[config.mk]
export PLATFORM = ihp-sg13g2
export DESIGN_NAME = reset_sequencer
export DESIGN_NICKNAME = d
export VERILOG_FILES = /design/src/rtl/reset_sequencer_pkg.sv /design/src/rtl/reset_sequencer_sync.sv /design/src/rtl/reset_sequencer.sv
export SDC_FILE = /design/constraint.sdc
export NUM_CORES = 1
export LEC_CHECK = 0
export ABC_AREA = 1
export BUFFER_PORTS_ARGS = -buffer_cell sg13g2_buf_2
export CAP_MARGIN = 20
export CORE_UTILIZATION = 30
export DETAILED_ROUTE_END_ITERATION = 6
export PLACE_DENSITY = 0.55
export REMOVE_ABC_BUFFERS = 1
export SKIP_LAST_GASP = 1
export SLEW_MARGIN = 20
export SYNTH_ARGS = -nofsm -noshare
export SYNTH_HDL_FRONTEND = slang
export SYNTH_HIERARCHICAL = 1
export SYNTH_SLANG_ARGS = --single-unit
[constraint.sdc]
create_clock -name clk_i -period 1.4 [get_ports clk_i]
set_clock_uncertainty 0.15 [all_clocks]
set_input_delay 0.28 -clock clk_i [delete_from_list [all_inputs] [get_ports clk_i]]
set_output_delay 0.28 -clock clk_i [all_outputs]
set_load 0.1 [all_outputs]
[src/rtl/reset_sequencer_pkg.sv]
// Shared types and helpers for the reset sequencer: FSM state encoding and counter sizing.
package reset_sequencer_pkg;

  typedef enum logic [1:0] {
    ASSERT    = 2'd0,
    WAIT_LOCK = 2'd1,
    RELEASE   = 2'd2,
    DONE      = 2'd3
  } rst_seq_state_t;

  // Counter must reach max(hold, gap) - 1; never narrower than one bit.
  function automatic int cnt_width(input int hold, input int gap);
    int m;
    m = (hold > gap) ? hold : gap;
    return (m <= 2) ? 1 : $clog2(m);
  endfunction

endpackage

[src/rtl/reset_sequencer_sync.sv]
// Generic async-reset flop-chain synchronizer for a single-bit level signal.
module sync_ff #(
  parameter int   STAGES    = 2,
  parameter logic RESET_VAL = 1'b0
) (
  input  logic clk_i,
  input  logic rst_i,
  input  logic d_i,
  output logic q_o
);

  logic [STAGES-1:0] sync_q;

  always_ff @(posedge clk_i or posedge rst_i) begin
    if (rst_i) begin
      sync_q <= {STAGES{RESET_VAL}};
    end else begin
      sync_q <= {sync_q[STAGES-2:0], d_i};
    end
  end

  assign q_o = sync_q[STAGES-1];

endmodule

[src/rtl/reset_sequencer.sv]
// Orders reset release across DOMAINS domains: hold, wait for stable PLL lock, then release
// one domain every GAP_CYCLES, lowest index first, and flag completion.
module reset_sequencer
  import reset_sequencer_pkg::*;
#(
  parameter int DOMAINS     = 4,
  parameter int STAGES      = 2,
  parameter int HOLD_CYCLES = 16,
  parameter int GAP_CYCLES  = 8
) (
  input  logic               clk_i,
  input  logic               rst_i,
  input  logic               pll_lock_i,
  input  logic               sw_rst_i,
  output logic [DOMAINS-1:0] nrst_o,
  output logic               rst_done_o,
  output logic [1:0]         state_o
);

  localparam int CW = cnt_width(HOLD_CYCLES, GAP_CYCLES);
  localparam int IW = (DOMAINS > 1) ? $clog2(DOMAINS) : 1;
  localparam logic [CW-1:0] HOLD_LAST = CW'(HOLD_CYCLES - 1);
  localparam logic [CW-1:0] GAP_LAST  = CW'(GAP_CYCLES - 1);
  localparam logic [IW-1:0] IDX_LAST  = IW'(DOMAINS - 1);

  rst_seq_state_t     state_q, state_d;
  logic [CW-1:0]      cnt_q, cnt_d;
  logic [IW-1:0]      idx_q, idx_d;
  logic [DOMAINS-1:0] nrst_q, nrst_d;
  logic               done_q, done_d;
  logic               lock_s;
  logic               abort;

  sync_ff #(.STAGES(STAGES), .RESET_VAL(1'b0)) u_lock_sync (
    .clk_i (clk_i),
    .rst_i (rst_i),
    .d_i   (pll_lock_i),
    .q_o   (lock_s)
  );

  always_ff @(posedge clk_i or posedge rst_i) begin
    if (rst_i) begin
      state_q <= ASSERT;
      cnt_q   <= '0;
      idx_q   <= '0;
      nrst_q  <= '0;
      done_q  <= 1'b0;
    end else begin
      state_q <= state_d;
      cnt_q   <= cnt_d;
      idx_q   <= idx_d;
      nrst_q  <= nrst_d;
      done_q  <= done_d;
    end
  end

  // Losing lock only matters once we have left WAIT_LOCK; abort beats any advance.
  assign abort = (state_q != ASSERT) &&
                 (sw_rst_i || (!lock_s && (state_q != WAIT_LOCK)));

  always_comb begin
    state_d = state_q;
    cnt_d   = cnt_q;
    idx_d   = idx_q;
    nrst_d  = nrst_q;
    done_d  = done_q;
    if (abort) begin
      state_d = ASSERT;
      cnt_d   = '0;
      idx_d   = '0;
      nrst_d  = '0;
      done_d  = 1'b0;
    end else begin
      case (state_q)
        ASSERT: begin
          nrst_d = '0;
          done_d = 1'b0;
          if (sw_rst_i) begin
            cnt_d = '0;
          end else if (cnt_q == HOLD_LAST) begin
            cnt_d   = '0;
            state_d = WAIT_LOCK;
          end else begin
            cnt_d = cnt_q + CW'(1);
          end
        end
        WAIT_LOCK: begin
          if (lock_s) begin
            nrst_d  = DOMAINS'(1);
            idx_d   = '0;
            cnt_d   = '0;
            state_d = RELEASE;
          end
        end
        RELEASE: begin
          if (cnt_q == GAP_LAST) begin
            cnt_d = '0;
            if (idx_q != IDX_LAST) begin
              idx_d  = idx_q + IW'(1);
              nrst_d = (nrst_q << 1) | DOMAINS'(1);
            end else begin
              done_d  = 1'b1;
              state_d = DONE;
            end
          end else begin
            cnt_d = cnt_q + CW'(1);
          end
        end
        DONE: begin
          nrst_d = '1;
          done_d = 1'b1;
        end
        default: state_d = ASSERT;
      endcase
    end
  end

  assign nrst_o     = nrst_q;
  assign rst_done_o = done_q;
  assign state_o    = state_q;

endmodule

; Word-level counts from Yosys, hierarchy flattened
; Index checks and enable logic that the tools add are counted.
[op_classes]
n_addsub = 2
eq_ne = 13
n_mux = 27
reduce_logical = 14
[op_table]
columns = op, count
row1 = 2-to-1 mux 4 bit, 9
row2 = 2-to-1 mux 2 bit, 10
row3 = one-hot mux 4 bit (4 select lines), 1
row4 = "!= test 3 bit, second input constant", 5
row5 = one-hot mux 4 bit (3 select lines), 1
row6 = nonzero test 4 bit, 2
row7 = one-hot mux 2 bit (3 select lines), 1
row8 = AND reduction 3 bit, 2
row9 = AND reduction 6 bit, 1
row10 = "adder 4 x 1 -> 4 bit, second input constant", 1
row11 = "== test 2 bit, second input constant", 2
row12 = "== test 4 x 3 -> 1 bit, second input constant", 1
row13 = "== test 4 bit, second input constant", 1
row14 = one-hot mux 2 bit (2 select lines), 1
row15 = AND reduction 4 bit, 1
row16 = 2-to-1 mux 1 bit, 3
row17 = "!= test 3 x 2 -> 1 bit, second input constant", 1
row18 = one-hot mux 1 bit (3 select lines), 1
row19 = nonzero test 3 bit, 1
row20 = "adder 2 x 1 -> 2 bit, second input constant", 1
row21 = "== test 2 x 1 -> 1 bit, second input constant", 1
row22 = logical AND 1 bit, 2
row23 = logical NOT 2 bit, 1
row24 = "!= test 2 x 1 -> 1 bit, second input constant", 1
row25 = 5 further kinds, 5
[totals]
regBits = 15

; Longest topological paths before layout
; Gate-level depths: netlist of the first run.
[depth]
ltp_word = 6
ltp_mapped = 9
mapped_depth_nobuf = 9

; Hierarchy
; Netlist of the first run, hierarchy kept.
[by_module_without_submodules]
columns = mod, n_inst, cells_per_inst, area_each_um2
row1 = reset_sequencer, 1, 102, 1393.5
row2 = sync_ff, 1, 3, 105.2

; Worst setup path before layout of the first run
; No wires, ideal clock.
[synth_path]
kind = register to register
from = reg state_q[1], in the netlist state_o[1]
to = reg state_q[1], in the netlist state_o[1]
arrival_ps = 1146
slack_ps = -15
path_stages_with_launch = 9
path_buffers = 0
path_cell_list = dfrbpq_1 -> nand3_1 -> nor2_2 -> inv_1 -> nand2_1 -> nor2b_1 -> nand2_1 -> nand2_1 -> nand2_1
[synth_via]
elab_chain_len = 6
elab_cells_between_ends = 17
classes_between = eq/ne (8) / mux (2) / reduce/logical (7)
[synth_rtl]
columns = item, line
row1 = from (decl), reset_sequencer.sv:26  ; rst_seq_state_t state_q, state_d;
row2 = from (signal assigned), reset_sequencer.sv:49  ; state_q <= state_d;
row3 = != test 2 x 1 -> 1 bit, reset_sequencer.sv:59  ; (sw_rst_i || (!lock_s && (state_q != WAIT_LOCK)));
row4 = logical AND 1 bit, reset_sequencer.sv:59
row5 = logical OR 1 bit, reset_sequencer.sv:59
row6 = logical AND 1 bit, reset_sequencer.sv:58  ; assign abort = (state_q != ASSERT) &&
row7 = != test 3 x 2 -> 1 bit (no source line) (tied with other cells), --
row8 = AND reduction 6 bit (no source line), --
; Parallel ways exist; a longest one is shown, timed or not.
; A chain may end at the register's enable or synchronous reset.

; Worst setup path in the final report of the first run
[layout_path]
from = reg state_q[1], in the netlist state_o[1]
to = reg idx_q[1]
[layout_via]
elab_chain_len = 6
elab_cells_between_ends = 14
classes_between = eq/ne (6) / mux (2) / reduce/logical (6)
[layout_rtl]
columns = item, line
row1 = != test 2 x 1 -> 1 bit, reset_sequencer.sv:59
row2 = logical AND 1 bit, reset_sequencer.sv:59
row3 = logical OR 1 bit, reset_sequencer.sv:59
row4 = logical AND 1 bit, reset_sequencer.sv:58
row5 = != test 3 bit (no source line) (tied with other cells), --
row6 = AND reduction 4 bit (no source line), --
row7 = to (signal assigned), reset_sequencer.sv:51  ; idx_q <= idx_d;
row8 = to (decl), reset_sequencer.sv:28  ; logic [IW-1:0] idx_q, idx_d;
; Parallel ways exist; a longest one is shown, timed or not.

==> impl_metrics.csv, run 1 <==
group,metric,value,unit
yosys,ys_ff_latch,15,
floorplanning,core,0.00477,mm^2
routing,dr.pass1.iters,4,
sta,max_freq,0.864,GHz
clocking,cts.path.max_buffers,2,
clocking,post-cts-setup-buffers,0,
sta,grt_setup_unrepaired,"no",
yosys,syn_area,0.00150,mm^2
min_path,min_path_type,"primary input to flip-flop",
routing,drt_iter0_drc,31,
yosys,avgSynthCellArea,14.3,um^2
sta,min_period_over_period,0.827,
yosys,synth-seq-area-share,0.490,
cells_and_area,antennaDiodeCount,0,
floorplanning,rows,18,
clocking,cts_max_level,2,
setup_path,worst-path-max-fanout,7,
global_routing,busiest_layer,"Metal2",
setup_path,critPathArrivalTime,1.07,ns
power,internal_power,967,uW
cells_and_area,fill_cells,321,
clocking,path_clk_slew,0.04,ns
power,sw_frac_of_total,0.346,
global_routing,grt_first_pass_wirelength,4.18,mm
setup_path,critPathSlowestCell,"dfrbpq_1",
routing,routedWlPerCell,19.7,um
sta,tightest_slew,0.216,ns
placed_design,post-place-ws,0.202,ns
power,ir_drop,9750,uV
placed_design,io_buffer_count,10,
run_status,outcome,"finished, final reports clean",
global_routing,grt_pass1_vias,727,
global_routing,gr-total-overflow,0,
sta,drv_fanout,0,
clocking,hold_buffers,0,
setup_path,critPathLaunchType,"flip-flop",
clocking,numCtsBuffers,5,
yosys,ys_warn_count,4,
clocking,ctsResizeCount,0,
cells_and_area,area_growth,12.3,%
clocking,root_buffer,"buf_4",
clocking,cts_tree,"done",
sta,hold_viol,0,
cells_and_area,multi_input_area,640,um^2
power,seqPwrFrac,0.517,
cells_and_area,nets,128,
routing,ant_nets,0,
cells_and_area,layout-drive-gt1-share,0.317,
power,power_density,878,mW/mm^2
sta,setup_viol,0,
power,switchingPower,512,uW
global_routing,gr-usage-metal4,0,
cells_and_area,final_util,0.353,
yosys,postSynthCellCount,105,
power,p_leak,0.198,uW
global_routing,grt_usage,0.0362,
yosys,synth.distinct_cells,19,
routing,viasPerCell,5.72,
placed_design,place_congestion,0.471,
clocking,clock_latency,0.19,ns
setup_path,critical_path.max_stage_delay,0.26,ns
global_routing,grt_max_degree,8,
clocking,clkSinkCount,15,
floorplanning,taps,0,
floorplanning,ios,11,
setup_path,criticalPathCategory,"flip-flop to flip-flop",
routing,drt-total-wl,2.42,mm
sta,max_slew_margin,0.914,
floorplanning,die_w,106,um
sta,setup_ws,0.243,ns
routing,via_count,703,
floorplanning,die-area,0.0112,mm^2
setup_path,cp_data_required_time,1.31,ns
setup_path,crit_chain,"nand2_1 -> nand2_2 -> nor2b_2 -> nand2b_2 -> nor2b_2 -> nand3_1 -> nand2_1",
global_routing,grtUsagemetal3,0.0583,
routing,drc_errors,0,
power,power_frac_comb,0.321,
global_routing,grt_use_metal2,0.0903,
sta,drv_slew,0,
power,power_frac_clock,0.162,
sta,post-route-min-period,1.16,ns
global_routing,antenna_found_initial,0,
setup_path,cp_top_family,"simple AND/OR/NAND/NOR gates",
placed_design,dpl.hpwl,1.93,mm
run,maxCapViolations,0,
floorplanning,fp.dieH,106,um
setup_path,path_buf_inv,0,
cells_and_area,ff_latch_area,735,um^2
setup_path,cp-end-kind,"flip-flop",
floorplanning,start_util,0.314,
[power by group through the flow]
stage                     clock network (uW)  registers (uW)  logic (uW)
after floorplan                            0             908         234
after global placement                     0             771         474
after detailed placement                   0             772         478
after CTS                                248             766         480
after global routing                     270             775         525
final                                    239             764         475
[flip-flops by register name, summed over array words and instances (netlist names)]
signal and flops:
u_lock_sync/sync_q 2, idx_q 2, nrst_o 4, cnt_q 4, rst_done_o 1, state_o 2
[placed cells by master, fill, tap and decap left out, drive strengths merged]
cell type   n
o21ai       5
a21o        1
nor2b       3
nand4       1
nand2b      2
buf        17
inv        21
nand3       7
nor3        1
dfrbpq     15
nand2      28
nor2       11
a21oi      11
[per-layer routing]
metal / wire length, um / vias up / share of wire
Metal2: 1190 / 310 / 0.49
Metal4: 96 / 0 / 0.040
Metal5: 0 / - / 0
Metal1: - / 377 / -
Metal3: 1130 / 16 / 0.47
[metrics by stage]
stage	hold slack [ns]	instances	total power (uW)	instance area [um^2]	setup TNS [ns]
after floorplan	0.0336	105	1140	1500	-0.0155
after global placement	0.0388	117	1240	1610	0
after detailed placement	0.0377	117	1250	1610	0
after CTS	0.0201	123	1490	1680	0
after global routing	0.0100	123	1570	1680	0
final	0.0273	123	1480	1680	0
[cell type report]
| class | instances | area share |
|---|---|---|
| Sequential cell | 15 | 0.436 |
| Multi-Input combinational cell | 70 | 0.380 |
| Inverter | 20 | 0.0733 |
| Timing Repair Buffer | 12 | 0.0636 |
| Clock buffer | 5 | 0.0431 |
| Clock inverter | 1 | 0.00323 |
[final timing paths]
path	to	cells past startpoint	slack, ns	from
max	idx_q[1]$_DFFE_PP0P_	7	0.24	state_o[1]$_DFFE_PP0P_
min	u_lock_sync/sync_q[0]$_DFF_PP0_	1	0.03	pll_lock_i
max reg2reg	idx_q[1]$_DFFE_PP0P_	7	0.24	state_o[1]$_DFFE_PP0P_
min reg2reg	u_lock_sync/sync_q[1]$_DFF_PP0_	0	0.05	u_lock_sync/sync_q[0]$_DFF_PP0_
max in group asynchronous	nrst_o[3]$_DFFE_PP0P_	3	0.57	rst_i
min in group asynchronous	u_lock_sync/sync_q[0]$_DFF_PP0_	2	0.15	rst_i
[cells by family after synthesis]
group / Yosys count / share of synthesized area
simple gates: 53 / 0.315
buf+inv: 20 / 0.0823
compound gates: 17 / 0.113
flops: 15 / 0.490
[Yosys cell counts]
library cell,number,share of area
a21o_1,1,0.0085
nor2_2,4,0.029
nand2b_1,1,0.0061
a21oi_1,9,0.054
a21oi_2,2,0.019
dfrbpq_1,15,0.49
inv_2,5,0.024
nand4_1,1,0.0073
inv_1,14,0.051
nor2b_1,1,0.0061
inv_4,1,0.0073
nor2_1,7,0.034
nand2_2,7,0.051
nand2b_2,1,0.0097
nor3_2,1,0.011
nor2b_2,2,0.017
nand2_1,21,0.10
nand3_1,7,0.042
o21ai_1,5,0.030
No activity file was read; power rests on OpenSTA's default activity.
==> run 2: changes to the inputs <==
--- a/config.mk
+++ b/config.mk
@@ -10,7 +10,7 @@
 export CAP_MARGIN = 20
 export CORE_UTILIZATION = 30
 export DETAILED_ROUTE_END_ITERATION = 6
-export PLACE_DENSITY = 0.55
+export PLACE_DENSITY = 0.57
 export REMOVE_ABC_BUFFERS = 1
 export SKIP_LAST_GASP = 1
 export SLEW_MARGIN = 20
==> constraint.sdc (replaced) <==
create_clock -name clk_i -period 1 [get_ports clk_i]
set_clock_uncertainty 0.15 [all_clocks]
set_input_delay 0.2 -clock clk_i [delete_from_list [all_inputs] [get_ports clk_i]]
set_output_delay 0.2 -clock clk_i [all_outputs]
set_load 0.1 [all_outputs]
==> impl_metrics.csv, run 2 (synthesized netlist as in run 1, its figures left out) <==
group,metric,value,unit
sta,setup_viol,9,
setup_path,reg2regPathDepth,7,
cells_and_area,area_growth,33.9,%
setup_path,critPathSlowestCell,"dfrbpq_2",
sta,max_freq,0.922,GHz
routing,ant_nets,0,
setup_path,cp-end-kind,"flip-flop",
setup_path,startpoint,"cnt_q[1]$_DFFE_PP0P_",
floorplanning,die_w,106,um
setup_path,criticalPathCategory,"flip-flop to flip-flop",
sta,drv_fanout,0,
routing,viasPerCell,5.01,
placed_design,place_congestion,0.477,
sta,tightest_slew,0.213,ns
run,maxCapViolations,0,
setup_path,critical_path.max_stage_delay,0.19,ns
global_routing,grt_max_degree,7,
setup_path,critPathArrivalTime,1.00,ns
floorplanning,die-area,0.0112,mm^2
global_routing,grt_usage,0.0391,
setup_path,rr_endpoint,"state_o[1]$_DFFE_PP0P_",
sta,min_period_over_period,1.09,
floorplanning,taps,0,
global_routing,grt_first_pass_wirelength,4.62,mm
min_path,min_to,"u_lock_sync/sync_q[1]$_DFF_PP0_",
routing,via_count,767,
clocking,path_clk_slew,0.04,ns
min_path,min-delay-start,"u_lock_sync/sync_q[0]$_DFF_PP0_",
power,ir_drop,6620,uV
cells_and_area,antennaDiodeCount,0,
floorplanning,ios,11,
clocking,numCtsBuffers,5,
routing,wl_metal2,1.58,mm
cells_and_area,final_area,0.00201,mm^2
run_status,outcome,"finished, violations left",
setup_path,path_buf_inv,1,
clocking,cts.path.max_buffers,2,
routing,drc_errors,0,
clocking,cts_max_level,2,
placed_design,post-place-ws,-0.105,ns
floorplanning,core,0.00477,mm^2
routing,route.metal3.wl,1.08,mm
run_status,failed_checks,"setup timing",
sta,post-route-min-period,1.09,ns
clocking,cts_tree,"done",
cells_and_area,mostFrequentLayoutCells,"buf_1, nand2_2, inv_1",
routing,routed-wl-metal4,25,um
cells_and_area,nets,158,
cells_and_area,layout-drive-gt1-share,0.386,
setup_path,cp_data_required_time,0.91,ns
routing,drt-total-wl,2.69,mm
global_routing,grt_pass1_vias,797,
setup_path,crit_chain,"nand2_2 -> nor2_2 -> nand2_2 -> a21oi_2 -> buf_4 -> nand3_1 -> nand2_2",
placed_design,io_buffer_count,10,
placed_design,placed_cell_area,0.00176,mm^2
sta,max_slew_margin,0.915,
sta,setup_ws,-0.0851,ns
setup_path,timing.rr.start,"cnt_q[1]$_DFFE_PP0P_",
clocking,clkSinkCount,15,
routing,dr.pass1.iters,4,
clocking,clock_latency,0.18,ns
global_routing,antenna_found_initial,0,
min_path,holdPathStages,0,
routing,drt_iter0_drc,38,
floorplanning,rows,18,
setup_path,cp_common_cell,"nand2_2",
sta,tns,-0.480,ns
sta,hold_viol,0,
setup_path,cp_top_family,"simple AND/OR/NAND/NOR gates",
min_path,min_path_type,"flip-flop to flip-flop",
global_routing,gr-total-overflow,0,
floorplanning,fp.dieH,106,um
setup_path,critPathLaunchType,"flip-flop",
routing,routedWlPerCell,17.6,um
cells_and_area,final_common_cell,"buf_1",
power,p_leak,0.182,uW
sta,grt_setup_unrepaired,"yes",
sta,drv_slew,0,
setup_path,r2r_setup_slack,-0.09,ns
setup_path,worst-path-max-fanout,4,
floorplanning,start_util,0.314,
placed_design,dpl.hpwl,2.04,mm
power,power_density,1150,mW/mm^2
clocking,root_buffer,"buf_4",
[run 2: cell count changes in the layout (fill, tap and decap cells not counted), moves of 2 or more]
cell,change
buf_8,+2
dfrbpq_1,-5
dfrbpq_2,+5
nand2_2,+8
buf_4,+2
nand2_1,-8
buf_1,+25
[run 2: metrics by stage]
step,hold WS (ns),util,power (uW),instances
CTS,0.0535,0.409,2260,152
finish,0.0497,0.421,2320,153
global route,0.0575,0.421,2460,153
floorplan,0.0336,-,1600,105
detailed placement,0.0393,0.369,1830,138
global placement,0.0376,0.369,1820,138
[run 2: final cells by class]
class | instances | area, um^2
multi-input combinational | 70 | 679
timing repair buffer | 42 | 381
fill | 315 | 2760
sequential | 15 | 744
inverter | 20 | 125
clock inverter | 1 | 5.44
clock buffer | 5 | 72.6
[run 2: worst max-delay path by stage]
| stage | slack [ns] | endpoint | cells after the start |
|---|---|---|---|
| 2_1_floorplan | -0.41 | state_o[1]$_DFFE_PP0P_ | 8 |
| 3_5_place_dp | -0.11 | idx_q[1]$_DFFE_PP0P_ | 8 |
| 4_1_cts | -0.08 | state_o[1]$_DFFE_PP0P_ | 9 |
| 3_3_place_gp | -0.08 | idx_q[1]$_DFFE_PP0P_ | 8 |
| 6_report | -0.09 | state_o[1]$_DFFE_PP0P_ | 7 |
| 5_1_grt | -0.14 | state_o[1]$_DFFE_PP0P_ | 8 |
[run 2: layer usage]
layer	part of all wire	up-vias	GRT usage
Metal1	-	435	-
Metal4	0.0093	0	0
Metal3	0.40	6	0.0573
Metal2	0.59	326	0.105
Metal5	0	-	0
[run 2: timing repair]
item / 4_1_cts / 5_1_grt
setup endpoints to repair: 15 / 15
setup buffers: 8 / 3
pin swaps: 11 / 13
hold buffers: 1 / 0
hold endpoints to repair: 1 / 0
resized for setup: 11 / 13
[run 2: power breakdown]
part,total [uW],switching [uW],internal (uW)
registers,1070,68.8,1010
clock network,332,146,186
logic,909,569,340
total,2320,784,1530
[run 2: worst register-to-register path, stage by stage (launching register included)]
cell and delay, ns:
dfrbpq_2 0.19, nand2_2 0.06, nor2_2 0.08, nand2_2 0.09, a21oi_2 0.12, buf_4 0.12, nand3_1 0.10, nand2_2 0.05
==> run 3: changes to the inputs <==
--- a/config.mk
+++ b/config.mk
@@ -10,7 +10,7 @@
 export CAP_MARGIN = 20
 export CORE_UTILIZATION = 30
 export DETAILED_ROUTE_END_ITERATION = 6
-export PLACE_DENSITY = 0.57
+export PLACE_DENSITY = 0.53
 export REMOVE_ABC_BUFFERS = 1
 export SKIP_LAST_GASP = 1
 export SLEW_MARGIN = 20
==> impl_metrics.csv, run 3 (synthesized netlist as in run 1, its figures left out) <==
group,metric,value,unit
power,internal_power,1490,uW
floorplanning,start_util,0.314,
global_routing,grt_pass1_vias,792,
cells_and_area,mostFrequentLayoutCells,"buf_1, nand2_1, inv_1",
clocking,path_clk_slew,0.04,ns
routing,drt-total-wl,2.65,mm
setup_path,rr_endpoint,"nrst_o[2]$_DFFE_PP0P_",
global_routing,antenna_found_initial,0,
cells_and_area,antennaDiodeCount,0,
min_path,min_path_type,"flip-flop to flip-flop",
setup_path,worst-path-max-fanout,6,
sta,grt_setup_unrepaired,"yes",
routing,route.metal3.wl,1.17,mm
routing,via_count,758,
setup_path,cp-end-kind,"flip-flop",
cells_and_area,layout-drive-gt1-share,0.338,
floorplanning,die_w,106,um
clocking,cts_tree,"done",
sta,max_slew_margin,0.915,
setup_path,r2r_setup_slack,-0.07,ns
power,switchingPower,772,uW
setup_path,critPathLaunchType,"flip-flop",
power,power_density,1160,mW/mm^2
setup_path,crit_chain,"nand2_2 -> nor2_2 -> nand2_2 -> nand2_2 -> nand2_2 -> nor2b_2 -> nand2_1 -> o21ai_1",
min_path,min_to,"u_lock_sync/sync_q[1]$_DFF_PP0_",
cells_and_area,final_area,0.00195,mm^2
cells_and_area,area_growth,30.4,%
routing,routedWlPerCell,17.6,um
sta,drv_slew,0,
run_status,outcome,"finished, violations left",
setup_path,timing.rr.start,"cnt_q[0]$_DFFE_PP0P_",
routing,drc_errors,0,
clocking,cts.path.max_buffers,2,
floorplanning,taps,0,
power,sw_frac_of_total,0.341,
placed_design,place_congestion,0.452,
clocking,cts_max_level,2,
cells_and_area,final_common_cell,"buf_1",
global_routing,grt_max_degree,8,
cells_and_area,final_cells,151,
floorplanning,rows,18,
sta,post-route-min-period,1.07,ns
power,ir_drop,9770,uV
placed_design,dpl.hpwl,2.13,mm
routing,dr.pass1.iters,4,
clocking,numCtsBuffers,5,
clocking,clock_latency,0.18,ns
sta,min_period_over_period,1.07,
setup_path,critical_path.max_stage_delay,0.19,ns
floorplanning,core,0.00477,mm^2
power,p_leak,0.183,uW
setup_path,reg2regPathDepth,8,
clocking,clkSinkCount,15,
min_path,min-delay-start,"u_lock_sync/sync_q[0]$_DFF_PP0_",
global_routing,gr-total-overflow,0,
global_routing,grt_usage,0.0384,
placed_design,io_buffer_count,10,
setup_path,cp_common_cell,"nand2_2",
setup_path,criticalPathCategory,"flip-flop to flip-flop",
routing,ant_nets,0,
sta,setup_viol,11,
cells_and_area,final_util,0.410,
routing,routed-wl-metal4,21,um
setup_path,cp_data_required_time,0.91,ns
sta,drv_fanout,0,
routing,viasPerCell,5.02,
setup_path,critPathSlowestCell,"dfrbpq_2",
sta,hold_viol,0,
floorplanning,die-area,0.0112,mm^2
setup_path,critPathArrivalTime,0.98,ns
placed_design,dpl.cell_count,139,
sta,max_freq,0.934,GHz
power,power_frac_comb,0.386,
sta,tightest_slew,0.214,ns
run,maxCapViolations,0,
sta,holdWs,0.0506,ns
floorplanning,ios,11,
routing,drt_iter0_drc,38,
sta,tns,-0.522,ns
power,power_frac_clock,0.144,
placed_design,placed_cell_area,0.00177,mm^2
sta,setup_ws,-0.0707,ns
cells_and_area,nets,156,
global_routing,grt_first_pass_wirelength,4.44,mm
floorplanning,fp.dieH,106,um
clocking,root_buffer,"buf_4",
power,seqPwrFrac,0.470,
routing,wl_metal2,1.46,mm
run_status,failed_checks,"setup timing",
min_path,holdPathStages,0,
==> run 3: cell count changes in the layout (fill, tap and decap cells not counted), sizes merged <==
cell,before,now
buf,46,44
==> run 3: worst max path at each step <==
stage | to | start
6_report | nrst_o[2]$_DFFE_PP0P_ | cnt_q[0]$_DFFE_PP0P_
5_1_grt | state_o[0]$_DFFE_PP0P_ | state_o[1]$_DFFE_PP0P_
4_1_cts | state_o[1]$_DFFE_PP0P_ | state_o[1]$_DFFE_PP0P_
3_5_place_dp | state_o[1]$_DFFE_PP0P_ | sw_rst_i
2_1_floorplan | state_o[1]$_DFFE_PP0P_ | state_o[1]$_DFFE_PP0P_
3_3_place_gp | state_o[1]$_DFFE_PP0P_ | sw_rst_i
==> run 3: timing repair <==
item                                    CTS  global route
endpoints found under the setup margin   15            15
setup buffers                             4             1
gates resized for setup                   8             7
cloned                                    0             0
hold endpoints to repair                  1             0
pin swaps                                 2             4
hold buffers                              1             0
==> run 3: final cells by class <==
| class | count | area, um^2 |
|---|---|---|
| Timing Repair Buffer | 40 | 341 |
| Multi-Input combinational cell | 70 | 670 |
| Clock inverter | 1 | 5.44 |
| Fill cell | 318 | 2810 |
| Inverter | 20 | 125 |
| Sequential cell | 15 | 740 |
| Clock buffer | 5 | 72.6 |
==> run 3: routing by layer <==
layer   vias to the layer above  track usage  part of all wire
Metal2                      320       0.0912              0.55
Metal5                        -            0                 0
Metal4                        0            0            0.0079
Metal3                        4       0.0652              0.44
Metal1                      434            -                 -
==> run 3: through the flow <==
step                      setup slack [ns]  total power, uW
final                              -0.0707             2260
after global routing                -0.161             2400
after CTS                          -0.0701             2230
after detailed placement            -0.104             1840
after global placement             -0.0910             1840
after floorplan                     -0.415             1600
==> run 3: power by group through the flow <==
| stage | clock network, uW | registers, uW | logic (uW) |
|---|---|---|---|
| after detailed placement | 0 | 1070 | 771 |
| final | 326 | 1060 | 872 |
| after global routing | 363 | 1070 | 963 |
| after CTS | 339 | 1070 | 822 |
| after global placement | 0 | 1060 | 777 |
| after floorplan | 0 | 1270 | 327 |
==> run 3: worst max-delay path, delay by kind of cell (launching register included) <==
kind | cells | cell delay, ns
flops | 1 | 0.19
simple gates | 7 | 0.56
compound gates | 1 | 0.05
